==> config.mk <==
export PLATFORM = ihp-sg13g2
export DESIGN_NAME = pll_reconfig_sequencer
export DESIGN_NICKNAME = d
export VERILOG_FILES = /design/src/rtl/pll_reconfig_sequencer.sv
export SDC_FILE = /design/constraint.sdc
export NUM_CORES = 1
export LEC_CHECK = 0
export ABC_CLOCK_PERIOD_IN_PS = 5700
export BUFFER_PORTS_ARGS = -buffer_cell sg13g2_buf_4
export CAP_MARGIN = 20
export CORE_ASPECT_RATIO = 1.2
export CORE_MARGIN = 20
export CORE_UTILIZATION = 51
export DETAILED_ROUTE_END_ITERATION = 7
export GPL_ROUTABILITY_DRIVEN = 1
export PLACE_DENSITY_LB_ADDON = 0.15
export SYNTH_ARGS = -nofsm -noshare
export SYNTH_HDL_FRONTEND = slang
export SYNTH_SLANG_ARGS = --single-unit
==> constraint.sdc <==
create_clock -name clk -period 5.7 [get_ports clk]
set_input_delay 0 -clock clk [delete_from_list [all_inputs] [get_ports clk]]
set_output_delay 0 -clock clk [all_outputs]
set_load 0.1 [all_outputs]
==> src/rtl/pll_reconfig_sequencer.sv <==
// PLL reconfiguration sequencer: writes M/N/C/BW/CP over Avalon-MM,
// starts the reconfig and polls status with a timeout.
module pll_reconfig_sequencer #(
  parameter int NUM_C        = 2,
  parameter int WRITE_GAP    = 2,
  parameter int POLL_TIMEOUT = 4096,
  parameter int ADDR_W       = 6,
  parameter int DATA_W       = 32
) (
  input  logic                clk,
  input  logic                reset,
  input  logic                mode_change,
  input  logic [17:0]         m_cfg,
  input  logic [17:0]         n_cfg,
  input  logic [NUM_C*18-1:0] c_cfg,
  input  logic [3:0]          bw_cfg,
  input  logic [2:0]          cp_cfg,
  input  logic                mgmt_waitrequest,
  input  logic [DATA_W-1:0]   mgmt_readdata,
  output logic                mgmt_read,
  output logic                mgmt_write,
  output logic [ADDR_W-1:0]   mgmt_address,
  output logic [DATA_W-1:0]   mgmt_writedata,
  output logic                busy,
  output logic                done,
  output logic                timeout_err
);

  localparam int GW = (WRITE_GAP > 0) ? $clog2(WRITE_GAP + 1) : 1;
  localparam int PW = $clog2(POLL_TIMEOUT);
  localparam int CW = (NUM_C > 1) ? $clog2(NUM_C) : 1;

  typedef enum logic [3:0] {
    S_IDLE, S_MODE, S_M, S_N, S_C,
    S_BW, S_CP, S_START, S_STATUS
  } state_t;

  state_t r_state, w_state_nxt;

  logic r_sync1, r_sync2, r_sync3;
  logic r_pend;
  logic [17:0] r_m_sh, r_n_sh;
  logic [NUM_C-1:0][17:0] r_c_sh;
  logic [3:0] r_bw_sh;
  logic [2:0] r_cp_sh;
  logic [GW-1:0] r_gap;
  logic [PW-1:0] r_poll;
  logic [CW-1:0] r_cidx, w_cidx_nxt;

  logic r_write, r_read, r_busy, r_done, r_to;
  logic [ADDR_W-1:0] r_addr, w_addr_n;
  logic [DATA_W-1:0] r_data, w_data_n;
  logic w_wr_n, w_rd_n, w_busy_n, w_done_n, w_to_n;

  logic w_edge, w_is_wr, w_acc, w_slot_end;
  logic w_ok, w_to, w_last_c, w_start, w_load;
  logic w_unused;

  assign w_unused = ^mgmt_readdata[DATA_W-1:1];

  always_ff @(posedge clk or posedge reset) begin
    if (reset) begin
      r_sync1 <= 1'b0;
      r_sync2 <= 1'b0;
      r_sync3 <= 1'b0;
    end else begin
      r_sync1 <= mode_change;
      r_sync2 <= r_sync1;
      r_sync3 <= r_sync2;
    end
  end

  assign w_edge     = r_sync2 & ~r_sync3;
  assign w_is_wr    = (r_state != S_IDLE) && (r_state != S_STATUS);
  assign w_acc      = r_write & ~mgmt_waitrequest;
  assign w_slot_end = w_is_wr &
    ((WRITE_GAP == 0) ? w_acc : (~r_write & (r_gap == GW'(1))));
  assign w_ok       = r_read & ~mgmt_waitrequest & mgmt_readdata[0];
  assign w_to       = (r_poll == PW'(POLL_TIMEOUT - 1));
  assign w_last_c   = (r_cidx == CW'(NUM_C - 1));

  always_ff @(posedge clk or posedge reset) begin
    if (reset) r_state <= S_IDLE;
    else       r_state <= w_state_nxt;
  end

  always_comb begin
    w_state_nxt = r_state;
    case (r_state)
      S_IDLE:   if (w_edge | r_pend) w_state_nxt = S_MODE;
      S_MODE:   if (w_slot_end) w_state_nxt = S_M;
      S_M:      if (w_slot_end) w_state_nxt = S_N;
      S_N:      if (w_slot_end) w_state_nxt = S_C;
      S_C:      if (w_slot_end && w_last_c) w_state_nxt = S_BW;
      S_BW:     if (w_slot_end) w_state_nxt = S_CP;
      S_CP:     if (w_slot_end) w_state_nxt = S_START;
      S_START:  if (w_slot_end) w_state_nxt = S_STATUS;
      S_STATUS: if (w_ok | w_to) w_state_nxt = S_IDLE;
      default:  w_state_nxt = S_IDLE;
    endcase
  end

  assign w_start = (r_state == S_IDLE) && (w_state_nxt == S_MODE);
  assign w_load  = w_start | (w_slot_end & (w_state_nxt != S_STATUS));

  always_comb begin
    w_cidx_nxt = '0;
    if (r_state == S_C) begin
      w_cidx_nxt = r_cidx;
      if (w_slot_end && !w_last_c) w_cidx_nxt = r_cidx + CW'(1);
    end
  end

  always_comb begin
    w_wr_n   = w_load | (r_write & ~w_acc);
    w_rd_n   = (w_state_nxt == S_STATUS);
    w_busy_n = (w_state_nxt != S_IDLE);
    w_done_n = (r_state == S_STATUS) & w_ok;
    w_to_n   = (r_state == S_STATUS) & ~w_ok & w_to;
    w_addr_n = r_addr;
    w_data_n = r_data;
    if (w_state_nxt == S_STATUS && r_state != S_STATUS)
      w_addr_n = ADDR_W'(1);
    if (w_load) begin
      case (w_state_nxt)
        S_MODE: begin
          w_addr_n = ADDR_W'(0);
          w_data_n = DATA_W'(1);
        end
        S_M: begin
          w_addr_n = ADDR_W'(4);
          w_data_n = DATA_W'(r_m_sh);
        end
        S_N: begin
          w_addr_n = ADDR_W'(3);
          w_data_n = DATA_W'(r_n_sh);
        end
        S_C: begin
          w_addr_n = ADDR_W'(5);
          w_data_n = DATA_W'({5'(w_cidx_nxt), r_c_sh[w_cidx_nxt]});
        end
        S_BW: begin
          w_addr_n = ADDR_W'(8);
          w_data_n = DATA_W'(r_bw_sh);
        end
        S_CP: begin
          w_addr_n = ADDR_W'(9);
          w_data_n = DATA_W'(r_cp_sh);
        end
        S_START: begin
          w_addr_n = ADDR_W'(2);
          w_data_n = DATA_W'(1);
        end
        default: ;
      endcase
    end
  end

  // An edge while a sequence runs (incl. its completion cycle) is remembered once.
  always_ff @(posedge clk or posedge reset) begin
    if (reset) begin
      r_pend <= 1'b0;
    end else if (w_start) begin
      r_pend <= 1'b0;
    end else if (w_edge && r_state != S_IDLE) begin
      r_pend <= 1'b1;
    end
  end

  always_ff @(posedge clk or posedge reset) begin
    if (reset) begin
      r_m_sh  <= '0;
      r_n_sh  <= '0;
      r_c_sh  <= '0;
      r_bw_sh <= '0;
      r_cp_sh <= '0;
    end else if (w_start) begin
      r_m_sh  <= m_cfg;
      r_n_sh  <= n_cfg;
      r_c_sh  <= c_cfg;
      r_bw_sh <= bw_cfg;
      r_cp_sh <= cp_cfg;
    end
  end

  always_ff @(posedge clk or posedge reset) begin
    if (reset) begin
      r_gap  <= '0;
      r_poll <= '0;
      r_cidx <= '0;
    end else begin
      if (w_is_wr && w_acc) r_gap <= GW'(WRITE_GAP);
      else if (r_gap != '0) r_gap <= r_gap - GW'(1);
      r_poll <= (r_state == S_STATUS) ? r_poll + PW'(1) : '0;
      r_cidx <= w_cidx_nxt;
    end
  end

  always_ff @(posedge clk or posedge reset) begin
    if (reset) begin
      r_write <= 1'b0;
      r_read  <= 1'b0;
      r_busy  <= 1'b0;
      r_done  <= 1'b0;
      r_to    <= 1'b0;
      r_addr  <= '0;
      r_data  <= '0;
    end else begin
      r_write <= w_wr_n;
      r_read  <= w_rd_n;
      r_busy  <= w_busy_n;
      r_done  <= w_done_n;
      r_to    <= w_to_n;
      r_addr  <= w_addr_n;
      r_data  <= w_data_n;
    end
  end

  assign mgmt_write     = r_write;
  assign mgmt_read      = r_read;
  assign mgmt_address   = r_addr;
  assign mgmt_writedata = r_data;
  assign busy           = r_busy;
  assign done           = r_done;
  assign timeout_err    = r_to;

endmodule
; Word level (Yosys, flattened, before mapping)
; Index checks and enable logic that the tools add are counted.
[op_classes]
addsub = 3
multipliers = 0
div_mod_pow = 0
n_lt_le_gt_ge = 1
n_eq_ne = 20
shifts = 0
n_mux = 23
bitwise_logic = 20
reduce_logical = 17
[op_table]
columns = operator, count
row1 = $pmux W32 S6, 1
row2 = $pmux W6 S7, 1
row3 = $mux W18, 2
row4 = $mux W4, 9
row5 = $pmux W4 S9, 1
row6 = $eq A4 B3 Y1 const B, 8
row7 = $eq A4 B2 Y1 const B, 4
row8 = $add A12 B1 Y12 const B, 1
row9 = $eq A12 B12 Y1 const B, 1
row10 = $mux W12, 1
row11 = $mux W6, 2
row12 = $and A1 B1 Y1, 11
row13 = $eq A4 B1 Y1 const B, 2
row14 = $eq A4 B4 Y1 const B, 2
row15 = $ne A4 B4 Y1 const B, 2
row16 = $reduce_bool A4 Y1, 2
row17 = $logic_and A1 B1 Y1, 7
row18 = $reduce_bool A2 Y1, 3
row19 = $reduce_bool A6 Y1, 1
row20 = $not A1 Y1, 5
row21 = $logic_not A4 Y1, 1
row22 = $mux W1, 4
row23 = $mux W2, 2
row24 = $or A1 B1 Y1, 4
row25 = 7 further kinds, 7
[totals]
reg_bits = 145
latch_bits = 0
mem_bits_rw = 0
mem_bits_ro = 0
input_bits = 115
mem_count = 0

; Depth between registers and ports, before layout
; Gate-level depths: netlist (run 1).
[depth]
word_depth = 11
mapped_depth = 10

; Worst setup path after synthesis (run 1)
; OpenSTA, ideal clock, no wires.
[synth_path]
path_type = reg2reg
from = register r_write, in the netlist mgmt_write
to = register r_data[10], in the netlist mgmt_writedata[10]
setup_ns = 0.127
arrival_ns = 1.338
required_time_ns = 5.573
slack_ns = 4.235
stages_incl_launch_ff = 9
period_less_slack_ns = 1.465
cell_sequence = dfrbpq_1 inv_1 a21oi_1 nor2_2 buf_4 buf_8 mux2_1 a22oi_1 o21ai_1
[synth_via]
elab_cells_between_ends = 32
cone_classes = 8 x eq/ne / 13 x mux / 5 x bitwise / 6 x reduce/logical
[synth_rtl]
columns = element, line_no
row1 = from (decl), 50  ; logic r_write, r_read, r_busy, r_done, r_to;
row2 = from (signal assigned), 209  ; r_write <= w_wr_n;
row3 = $not A1 Y1, 77  ; ((WRITE_GAP == 0) ? w_acc : (~r_write & (r_gap == GW'(1))));
row4 = $and A1 B1 Y1, 77
row5 = $and A1 B1 Y1, 76  ; assign w_slot_end = w_is_wr &
row6 = $logic_and A1 B1 Y1, 110  ; if (w_slot_end && !w_last_c) w_cidx_nxt = r_cidx + CW'(1);
row7 = $mux W1, 110
row8 = $mux W1, 108  ; if (r_state == S_C) begin
row9 = net w_cidx_nxt, 48  ; logic [CW-1:0] r_cidx, w_cidx_nxt;
row10 = $mux W18 (not written as such) (2 in series), 140  ; w_data_n = DATA_W'({5'(w_cidx_nxt), r_c_sh[w_cidx_nxt]});
row11 = $pmux W32 S6, 125  ; case (w_state_nxt)
row12 = to (signal assigned), 215  ; r_data <= w_data_n;
row13 = to (decl), 52  ; logic [DATA_W-1:0] r_data, w_data_n;
; The timed path passes the listed nets, and every way through them passes these cells. The select of a mux whose other input is x is not followed.
; A chain may end at the register's enable or synchronous reset.

; Worst setup path after layout (run 1)
[layout_path]
from = register r_state[2]
to = register r_data[5], in the netlist mgmt_writedata[5]
[layout_via]
elab_chain_cells = 10
elab_cells_between_ends = 44
cone_classes = 17 x eq/ne / 15 x mux / 3 x bitwise / 9 x reduce/logical
[layout_lines]
columns = element, line_no
row1 = from (decl), 38  ; state_t r_state, w_state_nxt;
row2 = from (signal assigned), 84  ; else r_state <= w_state_nxt;
row3 = $ne A4 B4 Y1 / $reduce_bool A4 Y1 (equally long branches), 74  ; assign w_is_wr = (r_state != S_IDLE) && (r_state != S_STATUS);
row4 = $logic_and A1 B1 Y1, 74
row5 = $and A1 B1 Y1, 76
row6 = $logic_and A1 B1 Y1, 94  ; S_C: if (w_slot_end && w_last_c) w_state_nxt = S_BW;
row7 = $mux W4, 94
row8 = $pmux W4 S9, 89  ; case (r_state)
row9 = $eq A4 B1 Y1 (tied with other cells), "103, 125"
row10 = $reduce_or A2 Y1 (no line) (tied with other cells), n/a
row11 = $reduce_bool A6 Y1 (no line) / $or A1 B1 Y1 (equally long branches), n/a
row12 = $reduce_and A2 Y1 (no line), n/a
; Several ways; a longest one is shown, not always the timed one. The select of a mux whose other input is x is not followed.

==> results.md, run 1 <==
* Metal4 wire len at 440 um
* Pwr dens at 263 nW/um2
* Final cell count without fillers at 780
* Minimum clock period at about 2 ns
* FILL cells at roughly 890
* Initial Util at 0.524
* CTS tree: done
* Maximum vdd drop at 4.27 mV
* Total gr overflow at 0
* Drc violations at 0
* Worst path required time at 5.94 ns
* Cts bufs inserted at 49
* CORE AREA at approximately 21,000 um2
* Routed Metal2 length at about 14,000 um
* Synth cell types at 36
* Post-Syn Area at 11,200 um2
* Outcome: finished, violations left
* I/O pin count at 158
* Routed wl Metal3 at between 8000 and 9000 um
* Dpl hpwl at 16,100 um
* Setup crit end: mgmt_writedata[5]$_DFFE_PP0P_
* Final instance area at about 16,000 um2
* Drt pass-1 iters at 4
* Cells after DPL at 644
* Total chip power at 4.09 mW
* CTS clk-pin slew, worst paths at 0.02 ns
* Post-synth top cells: dfrbpq_1 (131), mux2_1 (111), nand2_1 (36), o21ai_1 (31), nor2_1 (21)
* Skew final at 0.00894 ns
* Max-Cap Viols at 0
* Fraction of the yosys area taken by sequential cells at 0.571
* Setup Crit Path Kind: reg2reg
* Final setup vio count at 0
* Via Count at roughly 4,600
* Startpoint Class: flop
* Max Fclk at 514 MHz
* Htree depth at 5
* Skew-Pair Late Insertion Delay at ~0.37 ns
* Tapcell Cnt at 0
* Critical path origin: r_state[2]$_DFF_PP0_
* Fin nets at 894
* Worst Tran Pin Value at 0.359 ns
* Routed wire length at 22,600 um
* CP Max Fanout at 8
* Hold Path Class: in2reg
* Post-synthesis register bit count at 131
* Die area at between 30,000 and 40,000 um2
* I/O Buffers at 113
* Leakage power at 522 nW
* Via/cell ratio at 5.88
* FF/Latch Area at roughly 6400 um2
* Max-fanout violation count at 1
* Synth-to-layout area growth at 38.4%
* Top-area cell type share of the netlist area at 0.571
* Die H at roughly 200 um
* Final total negative setup slack at 0 ns
* Num Clock Sinks at 131
* Root Driver: buf_8
* Die W at 175 um
* Row count at 42
* First-pass GRT wire length at 35,200 um
* Synth top area cells: dfrbpq_1 (57%), mux2_1 (18%), o21ai_1 (2.5%), nand2_1 (2.3%), buf_8 (2.3%)
* Largest area contributor in the netlist: dfrbpq_1
* RSZ-0062 raised after global routing: no
* Routed wire per std cell at 29.0 um
* Syn Inst Count at 512
* Nature of the critical path endpoint: flop
* Layout cell share with drive strength beyond 1 at 0.221
* Reg-to-reg endpoint: mgmt_writedata[5]$_DFFE_PP0P_
* Initial antenna violation count at 0
* 1st-iter DRT viols at 187
* Worst R2R Setup Slack at 3.76 ns
* Max Slew Vio Count at 0
* Reg-to-reg startpoint: r_state[2]$_DFF_PP0_
* GP Congestion at 0.544
* Slew headroom at 0.857
* Ys Warns at 1
* Most common flop cell mapped by yosys: dfrbpq_1
* Area of the multi-input gates at 4040 um2
* CP arrival at between 2 and 2.5 ns
* Syn_area_per_cell at 21.9 um2
* Post-route antenna net violation count at 0
* Placed inst area at 12,700 um2
* Final period utilization at 0.341
* Final Hold Viols at 0
* Total GRT Usage at 0.0869
* Top-count cell post-synth: dfrbpq_1
* Ant diodes at 0
* Largest net degree at the start of global routing at 17
* Clk buf depth at 3
* Failing checks: max-fanout violations
* Worst reg2reg path depth at 9
* Number of global-route vias before repair at just under 5,000
-- timing repair --
action                                  4_1_cts  5_1_grt
endpoints found under the hold margin        87        0
setup buffers                                 0        0
endpoints found under the setup margin        0        0
hold buffers                                 84        0
resized for setup                             0        0
-- cell families after synthesis --
| group | after synthesis | share of synthesized area |
|---|---|---|
| flip-flops | 131 | 0.571 |
| AO/OA/AOI/OAI | 73 | 0.0673 |
| XOR/XNOR | 12 | 0.0155 |
| buffers and inverters | 61 | 0.0687 |
| AND/OR/NAND/NOR | 123 | 0.0971 |
| other | 1 | 0.000646 |
| multiplexers | 111 | 0.179 |
-- power by group --
group / internal (mW) / switching, mW / total [mW]
clock: 0.832 / 0.331 / 1.16
sequential: 1.74 / 0.141 / 1.88
combinational: 0.476 / 0.567 / 1.04
total: 3.05 / 1.04 / 4.09
-- layout make-up --
type                            count  area share
Clock buffer                       49      0.0968
Inverter                           16     0.00560
Sequential cell                   131       0.413
Tie cell                           13     0.00607
Clock inverter                      3     0.00105
Multi-Input combinational cell    319       0.260
Timing Repair Buffer              249       0.218
-- worst max-delay path, cell delays in order (launching register included) --
cell,delay (ns)
dfrbpq_1,0.23
or2_1,0.14
a22oi_1,0.09
o21ai_1,0.28
buf_1,0.23
buf_1,0.21
buf_1,0.24
mux2_1,0.21
a22oi_1,0.10
o21ai_1,0.07
-- metrics by stage --
stage	hold WS, ns	utilization	setup WS (ns)
4_1_cts	0.0872	0.726	3.75
5_1_grt	0.0854	0.726	3.60
3_5_place_dp	0.0928	0.591	3.78
3_3_place_gp	0.0924	0.591	3.77
2_1_floorplan	0.0322	-	3.25
6_report	0.107	0.726	3.76
-- how the worst min path moves through the flow --
stage | end | startpoint | cells after the start
2_1_floorplan | r_sync1$_DFF_PP0_ | mode_change | 0
3_3_place_gp | r_sync1$_DFF_PP0_ | mode_change | 1
3_5_place_dp | r_sync1$_DFF_PP0_ | mode_change | 1
4_1_cts | r_sync1$_DFF_PP0_ | mode_change | 2
5_1_grt | r_sync1$_DFF_PP0_ | mode_change | 2
6_report | r_sync1$_DFF_PP0_ | mode_change | 2
-- state kept, by name (all words and copies together), names as in the netlist --
name / count
r_c_sh: 36
mgmt_writedata: 19
r_m_sh: 18
r_n_sh: 18
r_poll: 12
mgmt_address: 6
r_bw_sh: 4
r_cp_sh: 3
r_state: 3
r_gap: 2
busy: 1
done: 1
mgmt_read: 1
mgmt_write: 1
r_cidx: 1
r_pend: 1
r_sync1: 1
r_sync2: 1
r_sync3: 1
timeout_err: 1
-- layout by cell type, fill, tap and decap left out, types with 21 or more instances in the layout --
cell | netlist | layout
mux2_1 | 111 | 111
buf_8 | 11 | 33
dfrbpq_1 | 131 | 131
o21ai_1 | 31 | 31
buf_4 | 13 | 113
nor2_1 | 21 | 21
dlygate4sd3_1 | 0 | 84
nand2_1 | 36 | 36
buf_1 | 15 | 52
-- per-layer routing --
metal   GRT usage  share of wire  vias to the layer above
Metal5          0              0                        -
Metal4   0.000126          0.019                        0
Metal3      0.119           0.38                       89
Metal2      0.243           0.60                     2088
Metal1          -              -                     2407
Note: power is estimated with default switching activity, not from simulation.
==> inputs of run 2 (changes only) <==
- ABC_CLOCK_PERIOD_IN_PS: 5700 -> 1920
- clock period: 5.7 -> 1.92 ns (I/O delays scaled with it)
==> run 2 against run 1 <==
Effect of this change: the flow still finishes with violations (max-fanout violations); critical endpoint is now mgmt_writedata[17]$_DFFE_PP0P_; core utilization rose by 0.54 points; sequential cell count is the same; maximum frequency is 17% higher; combinational power grew to 3.0 times the previous value.
==> results.md, run 2 (same netlist as run 1, synthesis figures left out) <==
* Area of the multi-input gates at 4040 um2 (+0.14%)
* Hold Startpoint: mode_change
* Clk buf depth at 3 (unchanged)
* Hold Path Class: in2reg
* Critical path origin: r_state[2]$_DFF_PP0_
* Layout cell share with drive strength beyond 1 at 0.230 (+0.00987)
* Die H at 203 um (unchanged)
* Fin nets at 904 (+1.1%)
* Top sig layer: Metal5
* Max Fclk at 599 MHz (+17%)
* RSZ-0062 raised after global routing: no
* Commonest cells after routing, fill and taps aside: dfrbpq_1 (131), buf_4 (117), mux2_1 (111)
* Total gr overflow at 0 (unchanged)
* Drc violations at 0 (unchanged)
* Failing checks: max-fanout violations
* Startpoint Class: flop
* Routed wire per std cell at 27.7 um (-4.4%)
* Drt pass-1 iters at 4 (unchanged)
* Via/cell ratio at 5.76 (-1.9%)
* Final period utilization at 0.869 (+0.528)
* CTS clk-pin slew, worst paths at 0.02 ns (about the same)
* I/O Buffers at 113 (unchanged)
* Num Clock Sinks at 131 (unchanged)
* Cts bufs inserted at 49 (unchanged)
* Final total negative setup slack at 0 ns (unchanged)
* GP Congestion at 0.551 (+1.3%)
* Worst Tran Pin Value at 0.338 ns (-0.0209 ns)
* Initial Util at 0.524 (unchanged)
* I/O pin count at 158 (unchanged)
* Die W at 175 um (unchanged)
* Row count at 42 (unchanged)
* CORE AREA at 21,400 um2 (unchanged)
* Maximum vdd drop at 14.4 mV (+240%)
* Min Hold Slack at 0.113 ns (+0.00597 ns)
* Worst path required time at 2.16 ns (-3.78 ns)
* Via Count at 4,553 (-0.68%)
* CP Max Fanout at 7 (-1)
* Pre-CTS setup slack at 0.184 ns (-3.59 ns)
* FF/Latch Area at 6420 um2 (unchanged)
* Leakage power at 531 nW (+1.6%)
* Metal4 wire len at 376 um (-15%)
* Synth-to-layout area growth at 39.4%
* Dpl hpwl at 16,200 um (+0.41%)
* Largest net degree at the start of global routing at 17 (unchanged)
* Routed Metal2 length at 13,000 um (-3.8%)
* FILL cells at 816 (-7.8%)
* Number of global-route vias before repair at 4,865 (-2.1%)
* Slew headroom at 0.865 (+0.00832)
* Ant diodes at 0 (unchanged)
* Outcome: finished, violations left
* First-pass GRT wire length at 34,100 um (-3.3%)
* Pwr dens at 776 nW/um2 (+190%)
* Initial antenna violation count at 0 (unchanged)
* Htree depth at 5 (unchanged)
* 1st-iter DRT viols at 202 (+8.0%)
* Final Hold Viols at 0 (unchanged)
* Total chip power at 12.1 mW (+200%)
* Skew-Pair Late Insertion Delay at 0.37 ns (about the same)
* Final setup vio count at 0 (unchanged)
* Routed wire length at 21,900 um (-3.2%)
* Commonest non-fill, non-tap cell in the layout: dfrbpq_1
* Setup ws final at 0.252 ns (-3.50 ns)
* Nature of the critical path endpoint: flop
* CTS tree: done
* Tapcell Cnt at 0 (unchanged)
* Routed wl Metal3 at 8470 um (-1.8%)
* CP arrival at 1.91 ns (-0.27 ns)
* Root Driver: buf_8
* Max-fanout violation count at 1 (unchanged)
* Die area at 35,500 um2 (unchanged)
* Max reg flops at 36 (unchanged)
* Max-Cap Viols at 0 (unchanged)
* Postcts setup bufs at 0 (unchanged)
* Minimum clock period at 1.67 ns (-0.276 ns)
* Skew final at 0.0135 ns (+0.00459 ns)
* Total GRT Usage at 0.0839 (-0.00297)
* Post-route antenna net violation count at 0 (unchanged)
* Setup Crit Path Kind: reg2reg
* Largest register by flop count: r_c_sh
* Reg-to-reg startpoint: r_state[2]$_DFF_PP0_
* Max Slew Vio Count at 0 (unchanged)
* Final Util at 0.731 (+0.00542)
run 2: changes by cell type in the layout (fill, tap and decap cells not counted):
cell and change:
inv_2 +1, inv_1 -1, a21oi_1 -1, buf_2 +4, buf_4 +4, buf_1 +2
a21oi_2 +1
run 2: worst paths after layout:
| kind | endpoint | slack, ns | cells past startpoint |
|---|---|---|---|
| worst max-delay path | mgmt_writedata[17]$_DFFE_PP0P_ | 0.25 | 8 |
| worst min-delay path | r_sync1$_DFF_PP0_ | 0.11 | 2 |
| worst max register to register | mgmt_writedata[17]$_DFFE_PP0P_ | 0.25 | 8 |
| worst min register to register | r_sync2$_DFF_PP0_ | 0.19 | 0 |
| max in group asynchronous | r_c_sh[34]$_DFFE_PP0P_ | 0.92 | 6 |
| min in group asynchronous | r_c_sh[26]$_DFFE_PP0P_ | 0.31 | 3 |
run 2: layout make-up:
class,count,area share
Multi-Input combinational cell,319,0.258
Inverter,16,0.00568
Clock inverter,3,0.00104
Sequential cell,131,0.410
Clock buffer,49,0.0960
Tie cell,13,0.00602
Timing Repair Buffer,259,0.223
run 2: layer usage:
metal,vias up,global-route usage
Metal1,2430,-
Metal3,73,0.115
Metal2,2048,0.234
Metal4,2,0
Metal5,-,0
run 2: power by group:
| group | internal (mW) | switching [mW] |
|---|---|---|
| clock network | 2.47 | 0.966 |
| registers | 5.17 | 0.419 |
| logic | 1.45 | 1.67 |
| total | 9.09 | 3.06 |
run 2: worst max-delay path: stages (launching register included):
cell	delay, ns
dfrbpq_1	0.26
buf_1	0.19
nand2b_1	0.15
or2_1	0.16
nor2_2	0.18
buf_2	0.21
mux2_1	0.20
a22oi_1	0.10
o21ai_1	0.08
run 2: timing repair:
item,in CTS,in global routing
hold endpoints to repair,90,0
gates resized for setup,0,1
endpoints found under the setup margin,0,4
hold buffers,84,0
run 2: per-stage QoR:
step	std cells	instance area (um2)
finish	790	15700
detailed placement	654	12800
global placement	654	12800
floorplan	524	11300
global route	790	15700
CTS	790	15700
==> inputs of run 3 (changes only) <==
- ABC_AREA: default -> 1
==> run 3 against run 2 <==
Effect of this change: the flow still finishes with violations (max-fanout violations); wire length is 8.9% higher; count of clock-buffer cells in the layout is the same; critical path type unchanged; sequential power is 1% higher; setup slack worse by 0.094 ns; maximum frequency down 5.4%; critical path depth grew 6; sequential cell count is the same; die area grew 0.76%; synthesized area rose by 0.97%; sequential share of layout area decreased by 1.2 points; clock skew down 0.0042 ns.
==> results.md, run 3 <==
* Outcome: finished, violations left
* Failing checks: max-fanout violations
* Setup ws final at 0.157 ns (-0.0943 ns)
* Num Clock Sinks at 131 (unchanged)
* Number of global-route vias before repair at 5,418 (+11%)
* I/O pin count at 158 (unchanged)
* Nature of the critical path endpoint: flop
* Layout cell share with drive strength beyond 1 at 0.249 (+0.0185)
* Worst path required time at 2.15 ns (about the same)
* Commonest non-fill, non-tap cell in the layout: dfrbpq_1
* Max-Cap Viols at 0 (unchanged)
* Stages on worst setup path at 14 (+6)
* Minimum clock period at 1.76 ns (+0.0943 ns)
* Post-Syn Area at 11,300 um2 (+0.97%)
* Drt pass-1 iters at 4 (unchanged)
* Initial Util at 0.526 (+0.00134)
* Placed inst area at 13,200 um2 (+3.2%)
* Largest area contributor in the netlist: dfrbpq_1
* Die W at 176 um (+0.37%)
* CP arrival at 2.00 ns (+0.09 ns)
* Post-route antenna net violation count at 0 (unchanged)
* Final Util at 0.749 (+0.0172)
* Worst Tran Pin Value at 0.273 ns (-0.0646 ns)
* Startpoint Class: flop
* CTS clk-pin slew, worst paths at 0.02 ns (about the same)
* Pwr dens at 810 nW/um2 (+4.4%)
* Maximum vdd drop at 13.5 mV (-6.2%)
* Tapcell Cnt at 0 (unchanged)
* Dpl hpwl at 17,200 um (+6.3%)
* Worst Hold Depth at 2 (unchanged)
* Final setup vio count at 0 (unchanged)
* Routed wire per std cell at 26.8 um (-3.1%)
* GP Congestion at 0.568 (+3.2%)
* Cts bufs inserted at 49 (unchanged)
* CP max stage cell: dfrbpq_1
* Final cell count without fillers at 888 (+12%)
* Max-fanout violation count at 1 (unchanged)
* Post-synthesis register bit count at 131 (unchanged)
* Final Hold Viols at 0 (unchanged)
* Via Count at 5,096 (+12%)
* 1st-iter DRT viols at 253 (+25%)
* Fin nets at 1,002 (+11%)
* Synth top area cells: dfrbpq_1 (57%), mux2_1 (13%), nand4_1 (3.6%), nand2_1 (2.9%), nor2_1 (2.9%)
* Delay-heaviest family, CP: simple AND/OR/NAND/NOR gates
* Clk buf depth at 3 (unchanged)
* Worst reg2reg path depth at 14 (+6)
* Most common flop cell mapped by yosys: dfrbpq_1
* Leakage power at 508 nW (-4.4%)
* Top-count cell post-synth: dfrbpq_1
* Via/cell ratio at 5.74 (-0.43%)
* Pre-CTS setup slack at -0.00766 ns (-0.191 ns)
* Final period utilization at 0.918 (+0.0491)
* Largest register by flop count: r_c_sh
* Max reg flops at 36 (unchanged)
* CORE AREA at 21,600 um2 (+0.71%)
* Synth cell types at 30 (-17%)
* Synth-to-layout area growth at 42.4%
* Total GRT Usage at 0.0903 (+0.00639)
* Cells after DPL at 743 (+14%)
* Setup Crit Path Kind: reg2reg
* Fraction of the yosys area taken by sequential cells at 0.566 (-0.00552)
* CP bufs+invs at 3 (+1)
* CP max stage delay at 0.20 ns (-0.06 ns)
* Drc violations at 0 (unchanged)
* Worst path cell trace: nand2_2 > nor3_2 > nand4_1 > buf_2 > nor3_2 > nand4_1 > buf_2 > nand2_1 > nand3_1 > nand2_2 > nand2_2 > buf_2 > nand2b_1 > nor2b_1
* First-pass GRT wire length at 36,800 um (+7.8%)
* Root Driver: buf_8
* Die area at 35,800 um2 (+0.76%)
* Routed wire length at 23,800 um (+8.9%)
* Total gr overflow at 0 (unchanged)
* I/O Buffers at 113 (unchanged)
* Skew final at 0.00936 ns (-0.00416 ns)
* Row count at 42 (unchanged)
* Largest net degree at the start of global routing at 17 (unchanged)
* CP Max Fanout at 8 (+1)
* Post-synth top cells: dfrbpq_1 (131), mux2_1 (79), nand2_1 (46), nor2_1 (46), nand4_1 (38)
* Skew-Pair Late Insertion Delay at 0.37 ns (about the same)
* Htree depth at 5 (unchanged)
* Slew headroom at 0.891 (+0.0258)
* CTS tree: done
* Hold Path Class: in2reg
* Max Fclk at 567 MHz (-5.4%)
* Syn_area_per_cell at 19.3 um2 (-12%)
* FILL cells at 848 (+3.9%)
* Ant diodes at 0 (unchanged)
* Top-area cell type share of the netlist area at 0.566 (-0.00552)
* Initial antenna violation count at 0 (unchanged)
* Final instance area at 16,100 um2 (+3.1%)
* Commonest cells after routing, fill and taps aside: dfrbpq_1 (130), buf_4 (115), dlygate4sd3_1 (83)
* Max Slew Vio Count at 0 (unchanged)
* Final total negative setup slack at 0 ns (unchanged)
* Syn Inst Count at 589 (+15%)
* Ys Warns at 1 (unchanged)
* Die H at 203 um (+0.39%)
run 3: cell types whose count changed after synthesis, sizes merged, moves of 14 or more:
cell and delta:
a22oi -18, inv +17, mux2 -32, nand2b +23, nand3 +14, nand4 +34
nor2 +23, nor2b +36, o21ai -22
run 3: layout make-up:
class	instances	area, um2	area share
Multi-Input combinational cell	374	4190	0.260
Sequential cell	131	6420	0.398
Tie cell	13	94.3	0.00584
Timing Repair Buffer	285	3720	0.230
Inverter	33	198	0.0123
Clock inverter	3	16.3	0.00101
Clock buffer	49	1500	0.0932
run 3: power by group:
group	switching (mW)	internal (mW)
logic	2.09	1.83
clock network	1.01	2.47
registers	0.416	5.26
run 3: per-layer routing:
layer	GRT usage	routed length, um
Metal2	0.229	12900
Metal3	0.142	10400
Metal4	0	471
Metal5	0	33
run 3: path summary, 6_finish.rpt:
check	startpoint	end	slack, ns
worst max register to register	r_poll[0]$_DFF_PP0_	mgmt_writedata[16]$_DFFE_PP0P_	0.16
min in group asynchronous	reset	r_c_sh[0]$_DFFE_PP0P_	0.27
worst max-delay path	r_poll[0]$_DFF_PP0_	mgmt_writedata[16]$_DFFE_PP0P_	0.16
worst min-delay path	mode_change	r_sync1$_DFF_PP0_	0.11
worst min register to register	r_sync1$_DFF_PP0_	r_sync2$_DFF_PP0_	0.19
max in group asynchronous	reset	r_m_sh[11]$_DFFE_PP0P_	0.92
run 3: repair_timing:
action	CTS	global route
pin swaps	1	2
setup endpoints to repair	9	24
gates resized for setup	0	8
hold buffers	83	0
setup buffers	2	8
hold endpoints to repair	86	0
run 3: kinds of logic (layout without fill, tap and decap cells):
group           after synthesis  in the layout  share of synthesized area
compound gates               34             34                     0.0285
flops                       131            131                      0.566
buf+inv                      83            370                     0.0651
mux                          79             79                      0.126
xor+xnor                      1              1                    0.00128
other cells                   1             13                   0.000640
simple gates                260            260                      0.212
run 3: stage by stage:
| stage | hold slack, ns | total power [mW] |
|---|---|---|
| CTS | 0.103 | 13.0 |
| global route | 0.0820 | 13.6 |
| floorplan | 0.0322 | 8.53 |
| finish | 0.110 | 13.1 |
| detailed placement | 0.0928 | 9.44 |
| global placement | 0.0930 | 9.35 |
